`src/rtl/key_filter_multi.sv`:
```
// key_filter_multi: multi-channel active-low key debouncer.
// Each channel has its own 2-FF synchroniser, press/release debounce FSM and
// hold counter. Outputs are registered one-cycle pulses plus a debounced level.
// Optional feature macro: KEY_FILTER_REPEAT_EN. When defined, a held key
// auto-repeats key_press every REPEAT_MAX clocks after key_long. When it is
// undefined, no repeat logic is built and REPEAT_MAX is only range-checked.

module key_filter_chan #(
   parameter int CNT_MAX    = 1_000_000,
   parameter int LONG_MAX   = 50_000_000,
   parameter int REPEAT_MAX = 10_000_000
) (
   input  logic sys_clk,
   input  logic sys_rst,
   input  logic key_in,
   output logic key_press,
   output logic key_release,
   output logic key_long,
   output logic key_level
);
   localparam int DW = $clog2(CNT_MAX + 1);
   localparam int HW = $clog2(LONG_MAX + 1);
   // dcnt counts the samples that follow the first one, so the Nth matching
   // sample is the one that arrives while dcnt == N-2.
   localparam logic [DW-1:0] DEB_LAST = DW'(CNT_MAX - 2);
   localparam logic [HW-1:0] H_MAX    = HW'(LONG_MAX);
   localparam logic [HW-1:0] H_PRE    = HW'(LONG_MAX - 1);

   if (CNT_MAX < 2 || LONG_MAX < 2 || REPEAT_MAX < 2) begin : g_bad_param
      $error("key_filter_chan: CNT_MAX, LONG_MAX and REPEAT_MAX must be >= 2");
   end

   typedef enum logic [1:0] {IDLE, PRESS_DEB, HELD, RELEASE_DEB} state_t;

   state_t        state, state_nxt;
   logic [1:0]    sync;
   logic          ks;
   logic [DW-1:0] dcnt, dcnt_nxt;
   logic [HW-1:0] hcnt, hcnt_nxt, hcnt_inc;
   logic          press_nxt, release_nxt, long_nxt, level_nxt;

   assign ks       = sync[1];
   assign hcnt_inc = (hcnt == H_MAX) ? hcnt : hcnt + 1'b1;

`ifdef KEY_FILTER_REPEAT_EN
   localparam int RW = $clog2(REPEAT_MAX + 1);
   localparam logic [RW-1:0] R_LAST = RW'(REPEAT_MAX - 1);
   logic [RW-1:0] rcnt, rcnt_nxt;
`endif

   // Two-stage synchroniser; resets to the released level (1).
   always_ff @(posedge sys_clk or posedge sys_rst) begin
      if (sys_rst) sync <= 2'b11;
      else         sync <= {sync[0], key_in};
   end

   // Debounce FSM next state, counters and output pulses.
   always_comb begin
      state_nxt   = state;
      dcnt_nxt    = dcnt;
      hcnt_nxt    = hcnt;
      press_nxt   = 1'b0;
      release_nxt = 1'b0;
      long_nxt    = 1'b0;
      level_nxt   = key_level;
`ifdef KEY_FILTER_REPEAT_EN
      rcnt_nxt    = rcnt;
`endif
      case (state)
         IDLE: begin
            dcnt_nxt = '0;
            hcnt_nxt = '0;
            if (!ks) state_nxt = PRESS_DEB;
         end
         PRESS_DEB: begin
            if (ks) begin
               state_nxt = IDLE;
               dcnt_nxt  = '0;
            end else if (dcnt == DEB_LAST) begin
               state_nxt = HELD;
               dcnt_nxt  = '0;
               hcnt_nxt  = '0;
               press_nxt = 1'b1;
               level_nxt = 1'b1;
            end else begin
               dcnt_nxt = dcnt + 1'b1;
            end
         end
         HELD: begin
            hcnt_nxt = hcnt_inc;
            long_nxt = (hcnt == H_PRE);
            if (ks) begin
               state_nxt = RELEASE_DEB;
               dcnt_nxt  = '0;
            end
         end
         RELEASE_DEB: begin
            hcnt_nxt = hcnt_inc;
            long_nxt = (hcnt == H_PRE);
            if (!ks) begin
               state_nxt = HELD;
               dcnt_nxt  = '0;
            end else if (dcnt == DEB_LAST) begin
               // a completed release wins over a coincident long-press edge
               state_nxt   = IDLE;
               dcnt_nxt    = '0;
               hcnt_nxt    = '0;
               long_nxt    = 1'b0;
               release_nxt = 1'b1;
               level_nxt   = 1'b0;
            end else begin
               dcnt_nxt = dcnt + 1'b1;
            end
         end
         default: state_nxt = IDLE;
      endcase
`ifdef KEY_FILTER_REPEAT_EN
      // repeat timer starts at key_long and only runs while steadily held
      if (state_nxt == IDLE) begin
         rcnt_nxt = '0;
      end else if (long_nxt) begin
         rcnt_nxt = '0;
      end else if (state == HELD && !ks && hcnt == H_MAX) begin
         if (rcnt == R_LAST) begin
            rcnt_nxt  = '0;
            press_nxt = 1'b1;
         end else begin
            rcnt_nxt = rcnt + 1'b1;
         end
      end
`endif
   end

   // State, counters and registered outputs.
   always_ff @(posedge sys_clk or posedge sys_rst) begin
      if (sys_rst) begin
         state       <= IDLE;
         dcnt        <= '0;
         hcnt        <= '0;
         key_press   <= 1'b0;
         key_release <= 1'b0;
         key_long    <= 1'b0;
         key_level   <= 1'b0;
`ifdef KEY_FILTER_REPEAT_EN
         rcnt        <= '0;
`endif
      end else begin
         state       <= state_nxt;
         dcnt        <= dcnt_nxt;
         hcnt        <= hcnt_nxt;
         key_press   <= press_nxt;
         key_release <= release_nxt;
         key_long    <= long_nxt;
         key_level   <= level_nxt;
`ifdef KEY_FILTER_REPEAT_EN
         rcnt        <= rcnt_nxt;
`endif
      end
   end
endmodule

module key_filter_multi #(
   parameter int KEY_W      = 4,
   parameter int CNT_MAX    = 1_000_000,
   parameter int LONG_MAX   = 50_000_000,
   parameter int REPEAT_MAX = 10_000_000
) (
   input  logic             sys_clk,
   input  logic             sys_rst,
   input  logic [KEY_W-1:0] key_in,
   output logic [KEY_W-1:0] key_press,
   output logic [KEY_W-1:0] key_release,
   output logic [KEY_W-1:0] key_long,
   output logic [KEY_W-1:0] key_level
);
   for (genvar g = 0; g < KEY_W; g++) begin : g_ch
      key_filter_chan #(
         .CNT_MAX    (CNT_MAX),
         .LONG_MAX   (LONG_MAX),
         .REPEAT_MAX (REPEAT_MAX)
      ) u_chan (
         .sys_clk     (sys_clk),
         .sys_rst     (sys_rst),
         .key_in      (key_in[g]),
         .key_press   (key_press[g]),
         .key_release (key_release[g]),
         .key_long    (key_long[g]),
         .key_level   (key_level[g])
      );
   end
endmodule
```
`config.mk`:
```
export PLATFORM = ihp-sg13g2
export DESIGN_NAME = key_filter_multi
export DESIGN_NICKNAME = d
export VERILOG_FILES = /design/src/rtl/key_filter_multi.sv
export SDC_FILE = /design/constraint.sdc
export NUM_CORES = 1
export LEC_CHECK = 0
export BUFFER_PORTS_ARGS = -buffer_cell sg13g2_buf_4
export CAP_MARGIN = 20
export CORE_UTILIZATION = 45
export DETAILED_ROUTE_END_ITERATION = 12
export PLACE_DENSITY = 0.59
export SYNTH_ARGS = -nofsm -noshare
export SYNTH_HDL_FRONTEND = slang
export SYNTH_SLANG_ARGS = --single-unit
export TNS_END_PERCENT = 100
```
`constraint.sdc`:
```
create_clock -name sys_clk -period 5.1 [get_ports sys_clk]
set_clock_uncertainty 0.1 [all_clocks]
set_input_delay 0 -clock sys_clk [delete_from_list [all_inputs] [get_ports sys_clk]]
set_output_delay 0 -clock sys_clk [all_outputs]
set_load 0.02 [all_outputs]
```
# ---- Word-level counts from Yosys, hierarchy flattened
# Cells that the tools add are included.
dict set report word_totals {
  reg_bits 216
  output_inout_bits 16
  wordCells 240
}
dict set report classes {
  n_addsub 8
  n_eq_ne 56
  muxes 124
  reduce_logical 20
}
# op count
set ops {}
lappend ops {{$mux W26} 20}
lappend ops {{$pmux W26 S4} 4}
lappend ops {{$mux W20} 16}
lappend ops {{$pmux W20 S4} 4}
lappend ops {{$eq A26 B26 Y1 const B} 8}
lappend ops {{$add A26 B1 Y26 const B} 4}
lappend ops {{$add A20 B1 Y20 const B} 4}
lappend ops {{$eq A20 B20 Y1 const B} 4}
lappend ops {{$mux W2} 24}
lappend ops {{$mux W1} 44}
lappend ops {{$ne A2 B1 Y1 const B} 16}
lappend ops {{$pmux W2 S4} 4}
lappend ops {{$reduce_and A5 Y1} 4}
lappend ops {{$eq A2 B2 Y1 const B} 8}
lappend ops {{$ne A2 B2 Y1 const B} 8}
lappend ops {{$pmux W1 S2} 8}
lappend ops {{$reduce_and A4 Y1} 4}
lappend ops {{$ne A3 B1 Y1 const B} 4}
lappend ops {{$ne A3 B3 Y1 const B} 4}
lappend ops {{$eq A2 B1 Y1 const B} 4}
lappend ops {{$logic_not A2 Y1} 4}
lappend ops {{$reduce_and A2 Y1} 4}
lappend ops {{$reduce_bool A2 Y1} 4}

# ---- Depth between registers and ports, before layout
dict set report depth {
  ltp_word 5
  ltp_mapped 11
}

# ---- Cells and area by module
# A second synthesis with hierarchy kept.
dict set report hier_totals {
  cells_unflattened 1533
  area_unflattened_um2 23363.5
}
# module n_inst cells_each area_each_um2 seq_area_each_um2
set by_module_without_submodules {}
lappend by_module_without_submodules {{key_filter_chan at g_ch[0].u_chan ...} 2 394 5950.6 2645.4}
lappend by_module_without_submodules {{key_filter_chan at g_ch[3].u_chan} 1 406 5999.5 2645.4}
lappend by_module_without_submodules {{key_filter_chan at g_ch[2].u_chan} 1 339 5463.0 2645.4}

# ---- Worst setup path before layout
# OpenSTA, ideal clock, no wires.
dict set report synth_timing {
  kind {register to register}
  from {register g_ch[2].u_chan.dcnt[12]}
  to {register g_ch[2].u_chan.hcnt[1]}
  t_arrival_ns 1.342
  path_slack_ns 3.539
  stages_incl_launch_ff 11
  n_path_buf 4
  cell_sequence {dfrbpq_1 > buf_4 > or4_1 > or4_1 > or4_1 > buf_4 > o21ai_1 > buf_2 > buf_8 > o21ai_1 > a21o_1}
}
dict set report synth_between {
  elab_chain_cells 4
  word_cells_on_any_way 6
}
# item line
set synth_rtl {}
lappend synth_rtl {{from (decl)} 38} ;# logic [DW-1:0] dcnt, dcnt_nxt;
lappend synth_rtl {{from (signal assigned)} 149} ;# dcnt <= dcnt_nxt;
lappend synth_rtl {{$eq A20 B20 Y1 *} {79, 103}}
lappend synth_rtl {{$mux W26} 103} ;# end else if (dcnt == DEB_LAST) begin
lappend synth_rtl {{$mux W26} 100} ;# if (!ks) begin
lappend synth_rtl {{$pmux W26 S4} 69} ;# case (state)
lappend synth_rtl {{to (signal assigned)} 150} ;# hcnt <= hcnt_nxt;
lappend synth_rtl {{to (decl)} 39} ;# logic [HW-1:0] hcnt, hcnt_nxt, hcnt_inc;
# Mark *: on every way between the ends. The rest lies on a longest branch, timed or not.
# A chain may end at the register's enable or synchronous reset.

# ---- Worst setup path after layout
dict set report layout_timing {
  from {register g_ch[3].u_chan.dcnt[3]}
  to {register g_ch[3].u_chan.hcnt[12]}
}
dict set report layout_between {
  elab_chain_cells 4
  word_cells_on_any_way 6
}
# item line
set layout_rtl {}
lappend layout_rtl {{from (decl)} 38}
lappend layout_rtl {{from (signal assigned)} 149}
lappend layout_rtl {{$eq A20 B20 Y1 *} {79, 103}}
lappend layout_rtl {{$mux W26} 103}
lappend layout_rtl {{$mux W26} 100}
lappend layout_rtl {{$pmux W26 S4} 69}
lappend layout_rtl {{to (signal assigned)} 150}
lappend layout_rtl {{to (decl)} 39}
# Marked as above.

==> flow_summary.toml <==
[worst_setup_path]
cp.required_ns = 5.18
critPathMaxFanout = 8
crit_slowest_cell = "nand4_1"
cpPeakStageDelay_ns = 0.33
end_kind = "flip-flop"
worst_ep_arrival_time_ns = 2.16
crit_type = "flip-flop to flip-flop"
crit_chain = "nand4_1, nor4_2, nand4_1, o21ai_1, nor2b_2, buf_1, buf_1, nor2_1"
worstSetupStartpointType = "flip-flop"

[timing]
slew_headroom_pct = 78.6
worst_pin_slew_ns = 0.536
fmax_ghz = 0.482
slew_viol_final = 0
finalSetupViolations = 0
final.period_utilization_pct = 40.7
period_needed_ns = 2.08
rsz0062_at_grt = "no"
worst_slack_ns = 3.02
whs_ns = 0.0792
setup_tns_ns = 0
drv_fanout = 0
hold_viol = 0

[cells_and_area]
drive_gt1_share_pct = 5.10
num-nets-final = 1439
layout.area.seq_mm2 = 0.0106
multi_input_area_mm2 = 0.00994
diodes = 0
area_growth_pct = 4.42
fill_cells = 2822

[power_and_ir_drop]
static-leakage-power_nw = 1700
p_int_mw = 3.19
combinationalPowerShare_pct = 2.3
pwr-share-seq_pct = 61.6
switching_share_pct = 14.8
power_density_mw_per_mm2 = 161
power.switching_mw = 0.553
peakVddDrop_mv = 2.64
p_clk_share_pct = 36.0

[drt]
routed_wirelength_um = 35000
wl_per_cell_um = 24.4
drt_iter0_drc = 522
drc = 0
num_vias = 9742
viasPerCell = 6.80
postRouteAntennaNets = 0
drtPass1Iterations = 5

[clock_tree]
numCtsBuffers = 32
clk_latency_ns = 0.31
holdBufCountCts = 5
clkSinkCount = 216
cts-root-buf = "buf_8"
path_clk_slew_ns = 0.03
clk_path_buf_depth = 3
cts_resized = 0
postCtsSetupRepairBufs = 0
htreeDepth = 2
cts_tree = "built"

[placed_design]
gp_congestion = 0.454
io_buffers = 21
place_hpwl_um = 25100
post-place-ws_ns = 3.02

[global_route]
antenna_found_initial = 0
grt-ovfl-total = 0
first_global_vias = 9879
grt_pass1_wl_um = 58600
grt_max_degree = 9
grt_usage_pct = 7.00

[die]
die_w_um = 258
die-area_mm2 = 0.0665
rows = 58
core_mm2 = 0.0487
start_util_pct = 45.9
taps = 0
fp.dieH_um = 258
io_pins = 22

[outcome]
status = "complete, no violations"

[yosys]
yosysWarnings = 1
synthCells = 1445
syn-num-nets = 1451
synth-seq-cells = 216
synth_area_per_cell_um2 = 15.5
ys.flop_type = "dfrbpq_1"
ys_types = 37
synth_area_mm2 = 0.0223
yosysSeqAreaShare_pct = 47.3

[min_path]
hold_class = "primary input to flip-flop"

[job]
drv_cap = 0
==> flip-flops by register name (all words and copies together) (netlist names) <==
name and flops:
g_ch.u_chan.key_long 4, g_ch.u_chan.sync 8, g_ch.u_chan.key_press 4, g_ch.u_chan.hcnt 104, g_ch.u_chan.key_level 4, g_ch.u_chan.key_release 4
g_ch.u_chan.dcnt 80, g_ch.u_chan.state 8
==> metal layers <==
metal	track usage, %	share of wire, %	up-vias	wire (um)
Metal2	17.2	54	4447	18700
Metal1	-	-	5169	-
Metal3	11.3	45	123	15700
Metal5	0	0.080	-	28
Metal4	0.0782	1.7	3	589
==> stage by stage <==
| stage | total power [mW] | area (um2) | instances | utilization, % |
|---|---|---|---|---|
| floorplan | 2.41 | 22300 | 1445 | - |
| global placement | 2.41 | 21900 | 1394 | 44.9 |
| detailed placement | 2.42 | 21900 | 1394 | 44.9 |
| CTS | 3.77 | 23300 | 1432 | 47.9 |
| global route | 3.84 | 23300 | 1432 | 47.9 |
| finish | 3.75 | 23300 | 1432 | 47.9 |
==> final cells by class <==
type	count	area share (%)
multi-input combinational	995	42.6
timing repair buffer	112	4.33
clock buffer	33	5.95
inverter	76	1.77
sequential	216	45.3
==> Yosys cell counts, types with 2 or more instances <==
master | instances | area (um2)
and2_1 | 45 | 408
mux2_1 | 16 | 290
nand3_1 | 68 | 617
and4_1 | 26 | 377
buf_2 | 30 | 272
dfrbpq_1 | 216 | 10600
nor2_2 | 2 | 21.8
and3_1 | 16 | 203
buf_4 | 10 | 145
buf_1 | 111 | 806
nand2_2 | 2 | 21.8
nor4_2 | 8 | 174
nand4_1 | 64 | 697
nor2b_1 | 10 | 90.7
nor2_1 | 69 | 501
or4_1 | 9 | 131
a21o_1 | 41 | 521
buf_8 | 6 | 142
or2_1 | 10 | 90.7
nand2b_1 | 20 | 181
a21oi_1 | 108 | 980
inv_1 | 76 | 414
nand2_1 | 112 | 813
nor4_1 | 36 | 392
o21ai_1 | 200 | 1810
xor2_1 | 19 | 276
nor3_2 | 4 | 65.3
xnor2_1 | 18 | 261
nand3b_1 | 14 | 178
nor3_1 | 40 | 363
a22oi_1 | 6 | 65.1
or3_1 | 28 | 356
==> kinds of logic (layout without fill, tap and decap cells) <==
group                  Yosys count  count (layout)  synth area share (%)
XOR/XNOR                        37              37                  2.40
buffers and inverters          234             221                  8.16
AND/OR/NAND/NOR                585             585                  25.5
flip-flops                     216             216                  47.3
multiplexers                    16              16                  1.30
AO/OA/AOI/OAI                  357             357                  15.3
==> power by group through the flow <==
stage               clock [mW]  sequential, mW  combinational (mW)
finish                    1.35            2.31              0.0878
global route              1.43            2.31              0.0996
CTS                       1.38            2.31              0.0895
detailed placement           0            2.33              0.0864
global placement             0            2.33              0.0858
floorplan                    0            2.35              0.0688
==> placed cells by master (no fill, tap or decap), types with 9 or more instances in the layout <==
master,count
buf_4,21
o21ai_1,200
nand2_1,112
xnor2_1,18
or3_1,28
and2_1,45
nand3_1,68
dfrbpq_1,216
inv_1,76
nor2b_1,10
nand3b_1,14
nor3_1,40
a21oi_1,108
nor2_1,69
xor2_1,19
buf_16,28
a21o_1,41
buf_1,86
nor4_1,36
nand4_1,64
or4_1,9
and3_1,16
mux2_1,16
nand2b_1,20
and4_1,26
or2_1,10
==> worst paths after layout <==
| path | end | startpoint | slack [ns] | depth (start not counted) |
|---|---|---|---|---|
| min in group asynchronous | g_ch[2].u_chan.dcnt[4] | sys_rst | 0.28 | 3 |
| worst min-delay path | g_ch[2].u_chan.sync[0] | key_in[2] | 0.08 | 3 |
| worst min register to register | g_ch[0].u_chan.sync[1] | g_ch[0].u_chan.sync[0] | 0.09 | 0 |
| max in group asynchronous | g_ch[3].u_chan.dcnt[7] | sys_rst | 3.39 | 8 |
| worst max-delay path | g_ch[3].u_chan.hcnt[12] | g_ch[3].u_chan.dcnt[3] | 3.02 | 8 |
| worst max register to register | g_ch[3].u_chan.hcnt[12] | g_ch[3].u_chan.dcnt[3] | 3.02 | 8 |
==> critical path: cells and delay by family (launching register included) <==
| family | cells | cell delay, ns |
|---|---|---|
| and+or+nand+nor | 5 | 1.07 |
| buffers and inverters | 2 | 0.36 |
| AOI/OAI and AO/OA | 1 | 0.23 |
| DFF | 1 | 0.21 |
Power figures use the tool's default switching activity.
